[config.mk]
export PLATFORM = ihp-sg13g2
export DESIGN_NAME = pc_sequencer_flat
export DESIGN_NICKNAME = d
export VERILOG_FILES = /design/src/rtl/cpu_pkg.sv /design/src/rtl/pc_sequencer_if.sv /design/src/rtl/jump_cond.sv /design/src/rtl/pc_sequencer.sv /design/src/flat_wrapper.sv
export SDC_FILE = /design/constraint.sdc
export NUM_CORES = 1
export LEC_CHECK = 0
export BUFFER_PORTS_ARGS = -buffer_cell sg13g2_buf_4
export CORE_MARGIN = 22
export CORE_UTILIZATION = 29
export DETAILED_ROUTE_END_ITERATION = 8
export HOLD_SLACK_MARGIN = 0.02
export PLACE_DENSITY = 0.5
export SYNTH_ARGS = -nofsm -noshare
export SYNTH_HDL_FRONTEND = slang
export SYNTH_SLANG_ARGS = --single-unit
[constraint.sdc]
create_clock -name clk -period 1.5 [get_ports clk]
set_input_delay 0.3 -clock clk [delete_from_list [all_inputs] [get_ports clk]]
set_output_delay 0.3 -clock clk [all_outputs]
set_load 0.02 [all_outputs]
[src/rtl/cpu_pkg.sv]
// Shared definitions for the accumulator CPU: default widths, jump opcodes,
// status bit positions and the fetch sequencer state encoding.
package cpu_pkg;

  localparam int PC_W_DEF  = 8;
  localparam int OP_W_DEF  = 7;
  localparam int LIT_W_DEF = 8;

  localparam logic [OP_W_DEF-1:0] OP_JMP = 7'h53;
  localparam logic [OP_W_DEF-1:0] OP_JEQ = 7'h54;
  localparam logic [OP_W_DEF-1:0] OP_JNE = 7'h55;
  localparam logic [OP_W_DEF-1:0] OP_JGT = 7'h56;
  localparam logic [OP_W_DEF-1:0] OP_JLT = 7'h57;
  localparam logic [OP_W_DEF-1:0] OP_JGE = 7'h58;
  localparam logic [OP_W_DEF-1:0] OP_JLE = 7'h59;
  localparam logic [OP_W_DEF-1:0] OP_JCR = 7'h5A;
  localparam logic [OP_W_DEF-1:0] OP_JOV = 7'h5B;

  localparam int ST_Z = 0;
  localparam int ST_N = 1;
  localparam int ST_C = 2;
  localparam int ST_V = 3;

  typedef enum logic [1:0] {
    S_IDLE  = 2'd0,
    S_FETCH = 2'd1,
    S_EXEC  = 2'd2
  } seq_state_e;

endpackage

[src/rtl/pc_sequencer_if.sv]
// Bundles the instruction-memory handshake and the decoder-facing signals
// of the fetch sequencer; master is the sequencer, slave is its environment.
interface pc_sequencer_if #(
  parameter int PC_W  = 8,
  parameter int OP_W  = 7,
  parameter int LIT_W = 8
);
  logic                  imem_req;
  logic [PC_W-1:0]       imem_addr;
  logic                  imem_valid;
  logic [OP_W+LIT_W-1:0] imem_data;
  logic [OP_W-1:0]       opcode;
  logic [LIT_W-1:0]      literal;
  logic                  exec_valid;
  logic                  flag_we;
  logic [3:0]            alu_flags;
  logic [3:0]            status;
  logic                  jump_taken;

  modport master (
    output imem_req, imem_addr, opcode, literal, exec_valid, status, jump_taken,
    input  imem_valid, imem_data, flag_we, alu_flags
  );

  modport slave (
    input  imem_req, imem_addr, opcode, literal, exec_valid, status, jump_taken,
    output imem_valid, imem_data, flag_we, alu_flags
  );
endinterface

[src/rtl/jump_cond.sv]
// Combinational branch resolver: decides whether an opcode is a taken jump
// given the stored {V,C,N,Z} flags. Non-jump opcodes are never taken.
module jump_cond
  import cpu_pkg::*;
(
  input  logic [OP_W_DEF-1:0] i_opcode,
  input  logic [3:0]          i_status,
  output logic                o_taken
);
  logic w_z, w_n, w_c, w_v;

  assign w_z = i_status[ST_Z];
  assign w_n = i_status[ST_N];
  assign w_c = i_status[ST_C];
  assign w_v = i_status[ST_V];

  always_comb begin
    o_taken = 1'b0;
    case (i_opcode)
      OP_JMP:  o_taken = 1'b1;
      OP_JEQ:  o_taken = w_z;
      OP_JNE:  o_taken = ~w_z;
      OP_JGT:  o_taken = ~w_n & ~w_z;
      OP_JLT:  o_taken = w_n;
      OP_JGE:  o_taken = ~w_n;
      OP_JLE:  o_taken = w_n | w_z;
      OP_JCR:  o_taken = w_c;
      OP_JOV:  o_taken = w_v;
      default: o_taken = 1'b0;
    endcase
  end
endmodule

[src/rtl/pc_sequencer.sv]
// Instruction fetch/sequencing unit: owns PC, IR and status flags, fetches
// over a req/valid handshake and resolves jumps in the execute cycle.
module pc_sequencer
  import cpu_pkg::*;
#(
  parameter int PC_W  = PC_W_DEF,
  parameter int OP_W  = OP_W_DEF,
  parameter int LIT_W = LIT_W_DEF
) (
  input  logic           clk,
  input  logic           rst,
  input  logic           en,
  pc_sequencer_if.master bus
);
  seq_state_e            r_state;
  logic [PC_W-1:0]       r_pc;
  logic [OP_W+LIT_W-1:0] r_ir;
  logic [3:0]            r_status;
  logic                  r_req;
  logic                  r_exec;
  logic                  r_jump_taken;

  logic [OP_W-1:0]       w_opcode;
  logic [LIT_W-1:0]      w_literal;
  logic                  w_taken;

  assign w_opcode  = r_ir[OP_W+LIT_W-1:LIT_W];
  assign w_literal = r_ir[LIT_W-1:0];

  jump_cond u_jump_cond (
    .i_opcode (w_opcode),
    .i_status (r_status),
    .o_taken  (w_taken)
  );

  // The jump decision reads r_status before any flag write in the same
  // execute cycle, so a flag-writing jump branches on the old flags.
  always_ff @(posedge clk) begin
    if (rst) begin
      r_state      <= S_IDLE;
      r_pc         <= '0;
      r_ir         <= '0;
      r_status     <= '0;
      r_req        <= 1'b0;
      r_exec       <= 1'b0;
      r_jump_taken <= 1'b0;
    end else begin
      r_jump_taken <= 1'b0;
      case (r_state)
        S_IDLE: begin
          if (en) begin
            r_state <= S_FETCH;
            r_req   <= 1'b1;
          end
        end
        S_FETCH: begin
          if (bus.imem_valid) begin
            r_ir    <= bus.imem_data;
            r_req   <= 1'b0;
            r_exec  <= 1'b1;
            r_state <= S_EXEC;
          end
        end
        S_EXEC: begin
          r_exec <= 1'b0;
          if (bus.flag_we) begin
            r_status <= bus.alu_flags;
          end
          if (w_taken) begin
            r_pc         <= w_literal[PC_W-1:0];
            r_jump_taken <= 1'b1;
          end else begin
            r_pc <= r_pc + PC_W'(1);
          end
          if (en) begin
            r_state <= S_FETCH;
            r_req   <= 1'b1;
          end else begin
            r_state <= S_IDLE;
          end
        end
        default: begin
          r_state <= S_IDLE;
          r_req   <= 1'b0;
          r_exec  <= 1'b0;
        end
      endcase
    end
  end

  assign bus.imem_req   = r_req;
  assign bus.imem_addr  = r_pc;
  assign bus.opcode     = w_opcode;
  assign bus.literal    = w_literal;
  assign bus.exec_valid = r_exec;
  assign bus.status     = r_status;
  assign bus.jump_taken = r_jump_taken;
endmodule

[src/flat_wrapper.sv]
// flat-port wrapper written by rule: the top's interface ports become plain ports
module pc_sequencer_flat import cpu_pkg::*;
#(
  parameter int PC_W  = PC_W_DEF,
  parameter int OP_W  = OP_W_DEF,
  parameter int LIT_W = LIT_W_DEF
)
  (clk, rst, en, bus_imem_req, bus_imem_addr, bus_opcode, bus_literal, bus_exec_valid, bus_status, bus_jump_taken, bus_imem_valid, bus_imem_data, bus_flag_we, bus_alu_flags);
  pc_sequencer_if #(.PC_W(PC_W), .OP_W(OP_W), .LIT_W(LIT_W)) bus_i ();
  input  logic clk;
  input  logic rst;
  input  logic en;
  output wire logic [$bits(bus_i.imem_req)-1:0] bus_imem_req;
  output wire logic [$bits(bus_i.imem_addr)-1:0] bus_imem_addr;
  output wire logic [$bits(bus_i.opcode)-1:0] bus_opcode;
  output wire logic [$bits(bus_i.literal)-1:0] bus_literal;
  output wire logic [$bits(bus_i.exec_valid)-1:0] bus_exec_valid;
  output wire logic [$bits(bus_i.status)-1:0] bus_status;
  output wire logic [$bits(bus_i.jump_taken)-1:0] bus_jump_taken;
  input wire logic [$bits(bus_i.imem_valid)-1:0] bus_imem_valid;
  input wire logic [$bits(bus_i.imem_data)-1:0] bus_imem_data;
  input wire logic [$bits(bus_i.flag_we)-1:0] bus_flag_we;
  input wire logic [$bits(bus_i.alu_flags)-1:0] bus_alu_flags;
  assign bus_imem_req = bus_i.imem_req;
  assign bus_imem_addr = bus_i.imem_addr;
  assign bus_opcode = bus_i.opcode;
  assign bus_literal = bus_i.literal;
  assign bus_exec_valid = bus_i.exec_valid;
  assign bus_status = bus_i.status;
  assign bus_jump_taken = bus_i.jump_taken;
  assign bus_i.imem_valid = bus_imem_valid;
  assign bus_i.imem_data = bus_imem_data;
  assign bus_i.flag_we = bus_flag_we;
  assign bus_i.alu_flags = bus_alu_flags;
  pc_sequencer #(.PC_W(PC_W), .OP_W(OP_W), .LIT_W(LIT_W)) u_core (.clk(clk), .rst(rst), .en(en), .bus(bus_i));
endmodule
# Word-level counts from Yosys, hierarchy flattened

Cells that the tools add are included.

Bits in registers: 32
Output and inout port bits: 30
Logic and storage cells: 48

$add $sub $neg: 1
Equal/unequal tests: 14
Multiplexer cells: 12
Bitwise gates (word level): 6
Reductions and logical operators: 8

Operators by type and width:

| operator            | number |
|---|---|
| $eq 7x7->1 const B  | 9 |
| $reduce_and 2->1    | 5 |
| $pmux 1 s9          | 1 |
| $add 8x1->8 const B | 1 |
| $mux 8              | 1 |
| $pmux 2 s3          | 1 |
| $mux 1              | 5 |
| $mux 2              | 2 |
| $ne 2x2->1 const B  | 2 |
| $not 1->1           | 4 |
| $pmux 1 s2          | 2 |
| $reduce_or 2->1     | 2 |
| $eq 2x1->1 const B  | 1 |
| $eq 2x2->1 const B  | 1 |
| $logic_not 2->1     | 1 |
| $ne 2x1->1 const B  | 1 |
| $and 1x1->1         | 1 |
| $or 1x1->1          | 1 |

# Longest topological paths before layout

Gate-level depths: netlist of the first run.

Depth in word-level cells: 4
Gate-level depth with buffers: 7

# Modules after synthesis

From an unflattened synthesis of the first run, not the netlist that was laid out.

Cells, all modules: 190
Area total of the unflattened synthesis: 3008.2 um^2

Modules (own cells, without submodules):

| module       | times used | cells each | area an instance (um^2) | seq. area each (um^2) |
|---|---|---|---|---|
| pc_sequencer | 1          | 174        | 2835.8                  | 1567.6 |
| jump_cond    | 1          | 16         | 172.4                   | 0.0 |

# Worst setup path after synthesis of the first run

No wires, ideal clock.

Kind: register to register
Start: reg u_core.r_ir[11]
End: reg u_core.r_pc[0] (netlist: u_core.bus.imem_addr[0])
Library setup time: 0.120 ns
Arrival time: 1.054 ns
Required time: 1.380 ns
Path slack: 0.325 ns
Stages on the path, launching flop included: 8
Path through: dfrbpq_1 > nor2b_2 > a21oi_2 > o21ai_1 > and3_1 > buf_8 > mux2_1 > a21oi_2

Longest elaborated chain between the ends: 3
Elaborated cells between the ends (all ways): 11
Those cells by class: 9 x eq/ne; 2 x mux

Ends and longest elaborated chain:

| item                     | line               | text |
|---|---|---|
| start: declaration       | pc_sequencer.sv:17 | `logic [OP_W+LIT_W-1:0] r_ir;` |
| start signal: assignment | pc_sequencer.sv:58 | `r_ir <= bus.imem_data;` |
| $eq 7x7->1               | jump_cond.sv:19    | `case (i_opcode)` |
| $pmux 1 s9 *             | jump_cond.sv:19    |  |
| $mux 8 *                 | pc_sequencer.sv:69 | `if (w_taken) begin` |
| end signal: assignment   | pc_sequencer.sv:70 | `r_pc <= w_literal[PC_W-1:0];` |
| end signal: assignment   | pc_sequencer.sv:73 | `r_pc <= r_pc + PC_W'(1);` |
| end: declaration         | pc_sequencer.sv:16 | `logic [PC_W-1:0] r_pc;` |

Mark *: on every way between the ends. The rest lies on a longest branch, timed or not.
A chain may end at the register's enable or synchronous reset.

# Worst setup path after layout of the first run

Same ends and word-level chain as after synthesis.

==> metrics.csv, run 1 <==
metric;value;unit
synthesized area;0.00305;mm^2
final net count;316;
Sw Share;17.4;%
fmax;816;MHz
All-Layer GR Usage;4.63;%
Leakage;388;nW
num tapcells;0;
Seq cells post-synth;32;
CP Capture Type;flop;
Die X;147;um
Max Cap Viol;0;
routed vias;1492;
Metal4 Wirelength;30;um
Port Buffers;53;
Die Area;0.0215;mm^2
Fillers;656;
Die H;147;um
cts-stage hold buffer count;0;
Hold Violations, Final;0;
Slew Viols, Final;0;
Gate Count Post-Synth;197;
top cells by count, synth;43 x nand2_1, 32 x dfrbpq_1, 31 x a21oi_1, 13 x and2_1;
CTS tree;built;
worst setup path class;reg2reg;
Critical-path top delay cell;and3_1;
vias in the first global route;1663;
setup bufs post-CTS;0;
Max Buffers Root-to-Sink;2;
Psw;320;uW
final setup vio count;0;
Worst-Margin Slew;0.175;ns
RSZ-0062 raised after global routing;false;
WL Metal2;3.81;mm
count of cell types in the netlist;25;
CTS resizes;0;
fraction of layout cells with a size suffix above 1;23.1;%
initial antenna violation count;0;
Root Driver;buf_4;
clock buffer count from CTS;9;
Hold WS;0.221;ns
max layer used;Metal4;
clock slew seen by the registers of the worst setup and hold paths;0.04;ns
DR WL Metal3;2.84;mm
pin count of the biggest net entering global routing;9;
Tcrit/Tclk final;81.7;%
Residual DRC;0;
clock skew after layout;0.00430;ns
core area;0.0100;mm^2
HP Class;in2reg;
VDD IR-drop max;0.00272;V
syn avg cell area;15.5;um^2
DRT iter0 DRCs;111;
status;complete, no violations;
clock sinks;32;
WP data arrival;1.33;ns
CP peak stage delay;0.25;ns
wirelength, routed;6.69;mm
pre-CTS WS;0.288;ns
min Tclk post-route;1.22;ns
Max FO, Critical Path;8;
ranking of synthesized cells by area;dfrbpq_1 51%, nand2_1 10%, a21oi_1 9.2%;
Pint;1.52;mW
H-tree Lvls;3;
CP Cell Sequence;nor2b_2 > a21oi_1 > o21ai_1 > and3_1 > mux2_1 > a21oi_2;
DR vias/cell;5.14;
pins over their fanout limit;0;
Pre-antenna DRT Iters;4;
cell with the most instances after synthesis;nand2_1;
Yosys top cell area share;51.4;%
setup TNS;0;ns
Top FF cell, synth;dfrbpq_1;
Routability Congestion;0.493;
critical path required time;1.60;ns
Reg power frac;66.9;%
ANT cells;0;
post-synthesis sequential area ratio;51.4;%
biggest area consumer among synthesized cells;dfrbpq_1;
first-pass GRT wire length;10.7;mm
num ports;54;
relative slew slack;93.0;%
GR Overflow Total;0;
hpwl dp;5.41;mm
clock latency on the worst-skew pair;0.22;ns
power share of the combinational group;10.0;%
CP Launch Type;flop;
Initial Util;30.4;%
Layout Area Growth over Synthesis;35.2;%
clock power share;23.1;%
Routed Antenna Nets;0;
PwrDens;446;mW/mm^2
routed len/inst;23.1;um
row cnt;26;
Ys Warns;1;
post-route setup slack;0.275;ns
## registers in the layout, indices dropped and copies added (netlist names)
name	count
u_core.bus.exec_valid	1
u_core.bus.imem_addr	8
u_core.bus.imem_req	1
u_core.bus.jump_taken	1
u_core.bus.status	4
u_core.r_ir	15
u_core.r_state	2
## logic make-up after synthesis
group / count (synthesis) / share of synthesized area (%)
buf+inv: 18 / 5.77
simple gates: 93 / 25.5
flops: 32 / 51.4
other cells: 1 / 0.238
mux: 1 / 0.595
compound gates: 52 / 16.5
## stage by stage
| step | power [mW] | instance area, um^2 | cells | utilization, % |
|---|---|---|---|---|
| finish | 1.84 | 4120 | 290 | 41.0 |
| global route | 1.92 | 4120 | 290 | 41.0 |
| CTS | 1.87 | 4120 | 290 | 41.0 |
| detailed placement | 1.43 | 3990 | 281 | 39.7 |
| global placement | 1.43 | 3990 | 281 | 39.7 |
| floorplan | 1.33 | 3270 | 228 | - |
## critical path, delay by kind of cell (launching register included)
| kind | cells | cell delay [ns] |
|---|---|---|
| AOI/OAI and AO/OA | 3 | 0.26 |
| muxes | 1 | 0.21 |
| and+or+nand+nor | 2 | 0.41 |
| DFF | 1 | 0.22 |
## cell usage in the layout, fill, tap and decap left out
master	instances
a21o_1	1
nand3_1	8
nor2_1	5
and3_1	2
nand3b_1	1
a21oi_2	2
a21oi_1	31
nand2b_1	4
nand2_1	43
mux2_1	1
buf_1	10
nor3_1	7
and2_1	13
and4_1	1
buf_2	2
nor2b_1	6
nor2b_2	1
buf_4	62
nor4_1	1
inv_1	6
or2_1	1
tiehi	32
dfrbpq_1	32
a22oi_1	9
o21ai_1	9
## metal layers
| metal | GRT usage [%] | up-vias |
|---|---|---|
| Metal2 | 12.2 | 639 |
| Metal4 | 0 | 0 |
| Metal3 | 6.93 | 4 |
| Metal1 | - | 849 |
| Metal5 | 0 | - |
## cell type report
cell class	count	area [um^2]	share of cell area, %
multi-input cells	146	1300	31.5
inverters	6	32.7	0.792
flip-flops and latches	32	1570	38.0
repair buffers	65	860	20.9
clock buffers	9	131	3.17
tie cells	32	232	5.63
## power groups by stage
stage	combinational, mW	clock, mW	sequential [mW]
4_1_cts	0.187	0.448	1.23
2_1_floorplan	0.0770	0	1.26
3_3_place_gp	0.187	0	1.25
6_report	0.184	0.424	1.23
5_1_grt	0.205	0.479	1.24
3_5_place_dp	0.187	0	1.25
## final timing paths
path	endpoint	start	depth (start not counted)	slack [ns]
max	u_core.bus.imem_addr[0]	u_core.r_ir[11]	6	0.28
min	u_core.r_ir[6]	rst	2	0.22
min reg2reg	u_core.bus.exec_valid	u_core.bus.exec_valid	2	0.31
max reg2reg	u_core.bus.imem_addr[0]	u_core.r_ir[11]	6	0.28
No activity file was read; power rests on OpenSTA's default activity.
==> inputs of run 2 (changes only) <==
Settings changed: PLACE_DENSITY 0.5 to 0.52.
Clock period 1.5 ns to 1 ns, I/O delays scaled along.
==> metrics.csv, run 2 (synthesis results as in run 1) <==
metric;value;unit
status;finished, violations left;
failing checks;negative setup slack;
Tcrit/Tclk final;109;%
Worst-Margin Slew;0.160;ns
VDD IR-drop max;0.00638;V
crit path buf inv count;1;
Port Buffers;53;
pin count of the biggest net entering global routing;9;
setup TNS;-0.656;ns
Leakage;369;nW
first-pass GRT wire length;11.0;mm
Reg with most FFs;u_core.r_ir;
GR Overflow Total;0;
RSZ-0062 raised after global routing;true;
core area;0.0100;mm^2
Routability Congestion;0.516;
clock power share;25.3;%
Layout Area Growth over Synthesis;45.2;%
min Tclk post-route;1.09;ns
Max Cap Viol;0;
WL Metal2;4.00;mm
Storage cell area;0.00158;mm^2
final instance area;0.00443;mm^2
clock skew after layout;0.00336;ns
worst hold stages;2;
Pre-antenna DRT Iters;4;
clock buffer count from CTS;9;
Die H;147;um
clock latency on the worst-skew pair;0.23;ns
Die X;147;um
fmax;915;MHz
Psw;499;uW
critical path required time;1.10;ns
clock sinks;32;
final net count;343;
Sw Share;17.4;%
Slew Viols, Final;0;
commonest non-fill, non-tap cell in the layout;buf_4;
pins over their fanout limit;0;
Hold Violations, Final;0;
hpwl dp;5.76;mm
H-tree Lvls;3;
vias in the first global route;1700;
max reg flops;15;
clock slew seen by the registers of the worst setup and hold paths;0.04;ns
ANT cells;0;
CP Capture Type;flop;
fraction of layout cells with a size suffix above 1;24.7;%
PwrDens;649;mW/mm^2
num ports;54;
post-route setup slack;-0.0926;ns
initial antenna violation count;0;
routed vias;1614;
multi-input logic area;0.00130;mm^2
Critical-path top delay cell;dfrbpq_2;
DR vias/cell;4.98;
WP data arrival;1.19;ns
Initial Util;30.4;%
num tapcells;0;
CP Launch Type;flop;
row cnt;26;
final setup vio count;9;
Max FO, Critical Path;5;
Reg power frac;64.0;%
relative slew slack;93.6;%
Pint;2.37;mW
DR WL Metal3;2.90;mm
Area after DPL;0.00424;mm^2
Routed Antenna Nets;0;
Hold WS;0.132;ns
CP peak stage delay;0.20;ns
All-Layer GR Usage;4.74;%
Metal4 Wirelength;19;um
Max Buffers Root-to-Sink;2;
CTS tree;built;
fin cells;324;
Crit. path cell count;7;
CP Cell Sequence;nor2b_2 > a21oi_2 > o21ai_1 > and3_1 > buf_2 > a22oi_1 > a21oi_1;
Residual DRC;0;
Post-Place Cells;307;
DRT iter0 DRCs;87;
Die Area;0.0215;mm^2
cell family with most CP delay;compound AO/OA/AOI/OAI gates;
R2R cell count;7;
worst setup path class;reg2reg;
routed len/inst;21.3;um
wirelength, routed;6.92;mm
power consumption;2.87;mW
Root Driver;buf_4;
HP Class;in2reg;
power share of the combinational group;10.7;%
most frequent cells in the layout;65 x buf_4, 43 x nand2_1, 38 x buf_1;
cts-stage hold buffer count;0;
Fillers;656;
## run 2: changes by cell type in the layout (fill, tap and decap cells not counted)
cell	delta
a21oi_1	-1
a21oi_2	+1
buf_1	+28
buf_2	+2
buf_4	+3
buf_8	+1
dfrbpq_1	-6
dfrbpq_2	+6
## run 2: final timing paths
path,start,end,slack [ns]
hold / removal,rst,u_core.r_ir[2],0.13
setup reg to reg,u_core.r_ir[11],u_core.bus.imem_addr[5],-0.09
setup / recovery,u_core.r_ir[11],u_core.bus.imem_addr[5],-0.09
hold reg to reg,u_core.r_ir[3],u_core.r_ir[3],0.31
## run 2: metrics by stage
step           utilization, %  worst slack (ns)
2_1_floorplan               -            -0.102
3_3_place_gp             42.2           -0.0438
3_5_place_dp             42.2           -0.0858
4_1_cts                  44.1           -0.0999
5_1_grt                  44.1            -0.220
6_report                 44.1           -0.0926
## run 2: timing repair
| item | in CTS | in global routing |
|---|---|---|
| setup endpoints to repair | 9 | 9 |
| pin swaps | 3 | 1 |
| setup buffers | 1 | 0 |
| resized for setup | 0 | 0 |
## run 2: metal layers
metal | GRT usage [%] | share of wire [%]
Metal2 | 12.8 | 58
Metal3 | 6.86 | 42
Metal5 | 0 | 0
Metal4 | 0 | 0.27
## run 2: area by class of cell
| type | count | area share (%) |
|---|---|---|
| Timing Repair Buffer | 92 | 24.8 |
| Inverter | 6 | 0.738 |
| Multi-Input combinational cell | 146 | 29.5 |
| Tie cell | 32 | 5.25 |
| Clock buffer | 16 | 4.10 |
| Sequential cell | 32 | 35.7 |
## run 2: power by group through the flow
| stage | sequential, mW | combinational [mW] | clock, mW |
|---|---|---|---|
| 6_report | 1.84 | 0.309 | 0.727 |
| 5_1_grt | 1.84 | 0.342 | 0.815 |
| 4_1_cts | 1.84 | 0.313 | 0.761 |
| 3_5_place_dp | 1.86 | 0.312 | 0 |
| 3_3_place_gp | 1.86 | 0.309 | 0 |
| 2_1_floorplan | 1.89 | 0.116 | 0 |
==> inputs of run 3 (changes only) <==
Settings changed: HOLD_SLACK_MARGIN 0.02 to 0.05, SYNTH_HIERARCHICAL from default to 1.
==> metrics.csv, run 3 <==
metric;value;unit
Root Driver;buf_4;
GR Overflow Total;0;
clock sinks;32;
Port Buffers;53;
biggest area consumer among synthesized cells;dfrbpq_1;
DRT iter0 DRCs;124;
mux cell area share after synthesis;0.603;%
syn avg cell area;15.8;um^2
final instance area;0.00445;mm^2
top cells by count, synth;41 x nand2_1, 32 x dfrbpq_1, 31 x a21oi_1, 14 x o21ai_1, 8 x nor2_1;
All-Layer GR Usage;4.78;%
num tapcells;0;
post-synthesis sequential area ratio;52.1;%
DR vias/cell;5.10;
Compound-Gate Fraction of Synth Area;16.1;%
synthesized area;0.00301;mm^2
fraction of layout cells with a size suffix above 1;27.0;%
final setup vio count;9;
Simple-Gate Fraction of Synth Area;24.9;%
status;finished, violations left;
initial antenna violation count;0;
Die X;146;um
H-tree Lvls;3;
Seq cells post-synth;32;
Max FO, Critical Path;8;
ranking of synthesized cells by area;dfrbpq_1 52%, nand2_1 9.9%, a21oi_1 9.3%;
setup TNS;-2.20;ns
ANT cells;0;
Initial Util;30.1;%
critical path required time;1.10;ns
Die H;146;um
clock slew seen by the registers of the worst setup and hold paths;0.04;ns
Max Cap Viol;0;
vias in the first global route;1745;
Metal4 Wirelength;45;um
Leakage;364;nW
HP Class;in2reg;
final net count;341;
Routability Congestion;0.507;
PwrDens;615;mW/mm^2
relative slew slack;90.4;%
Gate Count Post-Synth;190;
VDD IR-drop max;0.00682;V
pre-CTS WS;-0.217;ns
routed len/inst;21.9;um
RSZ-0062 raised after global routing;true;
clock latency on the worst-skew pair;0.22;ns
core area;0.0100;mm^2
Tcrit/Tclk final;129;%
Max Buffers Root-to-Sink;2;
commonest non-fill, non-tap cell in the layout;buf_4;
routed vias;1641;
fin cells;322;
Layout Area Growth over Synthesis;48.1;%
Worst-Margin Slew;0.240;ns
DR WL Metal3;3.01;mm
Hold WS;0.144;ns
failing checks;negative setup slack;
pin count of the biggest net entering global routing;9;
WL Metal2;3.99;mm
CTS tree;built;
most frequent cells in the layout;62 x buf_4, 42 x buf_1, 40 x nand2_1;
hpwl dp;5.62;mm
Pre-antenna DRT Iters;4;
num ports;54;
min Tclk post-route;1.29;ns
Yosys top cell area share;52.1;%
wirelength, routed;7.05;mm
Area after DPL;0.00420;mm^2
post-route setup slack;-0.288;ns
cell with the most instances after synthesis;nand2_1;
pins over their fanout limit;0;
WP data arrival;1.39;ns
Top FF cell, synth;dfrbpq_1;
Post-Place Cells;303;
Hold Violations, Final;0;
Die Area;0.0213;mm^2
Slew Viols, Final;0;
Reg with most FFs;u_core/r_ir;
CP Capture Type;flop;
CP Launch Type;flop;
fmax;776;MHz
count of cell types in the netlist;28;
worst setup path class;reg2reg;
Residual DRC;0;
xor/xnor share of the synthesized area;0.483;%
clock skew after layout;0.00409;ns
row cnt;26;
Routed Antenna Nets;0;
max reg flops;15;
clock buffer count from CTS;9;
first-pass GRT wire length;11.0;mm
largest family of logic cells by synthesized area;simple AND/OR/NAND/NOR gates;
Ys Warns;5;
==> run 3: worst paths after layout <==
check | from | slack (ns) | cells after the start | end
setup / recovery | u_core/r_ir[8] | -0.29 | 9 | u_core/bus.imem_addr[2]
hold / removal | bus_imem_data[3] | 0.14 | 3 | u_core/r_ir[3]
setup reg to reg | u_core/r_ir[8] | -0.29 | 9 | u_core/bus.imem_addr[2]
hold reg to reg | u_core/bus.exec_valid | 0.31 | 2 | u_core/bus.exec_valid
==> run 3: repair_timing <==
action,in CTS,in global routing
setup endpoints to repair,9,12
setup buffers,0,3
pin swaps,0,10
resized for setup,1,9
hold buffers,0,0
hold endpoints to repair,0,0
==> run 3: where the power goes <==
part	total, mW	switching, mW	internal (mW)
clock	0.741	0.333	0.407
sequential	1.79	0.0188	1.77
combinational	0.208	0.102	0.106
==> run 3: routing by layer <==
layer / share of wire [%] / up-vias / track usage, %
Metal1: - / 910 / -
Metal2: 57 / 716 / 12.4
Metal3: 43 / 15 / 7.33
Metal4: 0.64 / 0 / 0
Metal5: 0 / - / 0
==> run 3: cells by family (layout without fill, tap and decap cells) <==
family,Yosys count,count (layout)
AND/OR/NAND/NOR,88,88
AO/OA/AOI/OAI,51,51
flip-flops,32,32
buffers and inverters,16,117
other,1,32
XOR/XNOR,1,1
multiplexers,1,1
==> run 3: per-stage QoR <==
step                power, mW  util (%)
global placement         2.02      42.0
floorplan                1.90         -
finish                   2.74      44.5
CTS                      2.77      43.9
detailed placement       2.02      42.0
global route             2.85      44.5
==> run 3: worst max-delay path: stages (launching register included) <==
cell and delay (ns):
dfrbpq_2 0.22, nand2b_1 0.07, mux2_1 0.12, a221oi_1 0.19
nor3_2 0.08, buf_8 0.09, nand3b_1 0.13, o21ai_1 0.12
a22oi_1 0.09, nor2_1 0.06
==> run 3: cell type report <==
type / instances / area [um^2]
Fill cell: 665 / 5550
Sequential cell: 32 / 1580
Multi-Input combinational cell: 141 / 1310
Timing Repair Buffer: 96 / 1120
Tie cell: 32 / 232
Clock buffer: 16 / 181
Inverter: 5 / 29.0
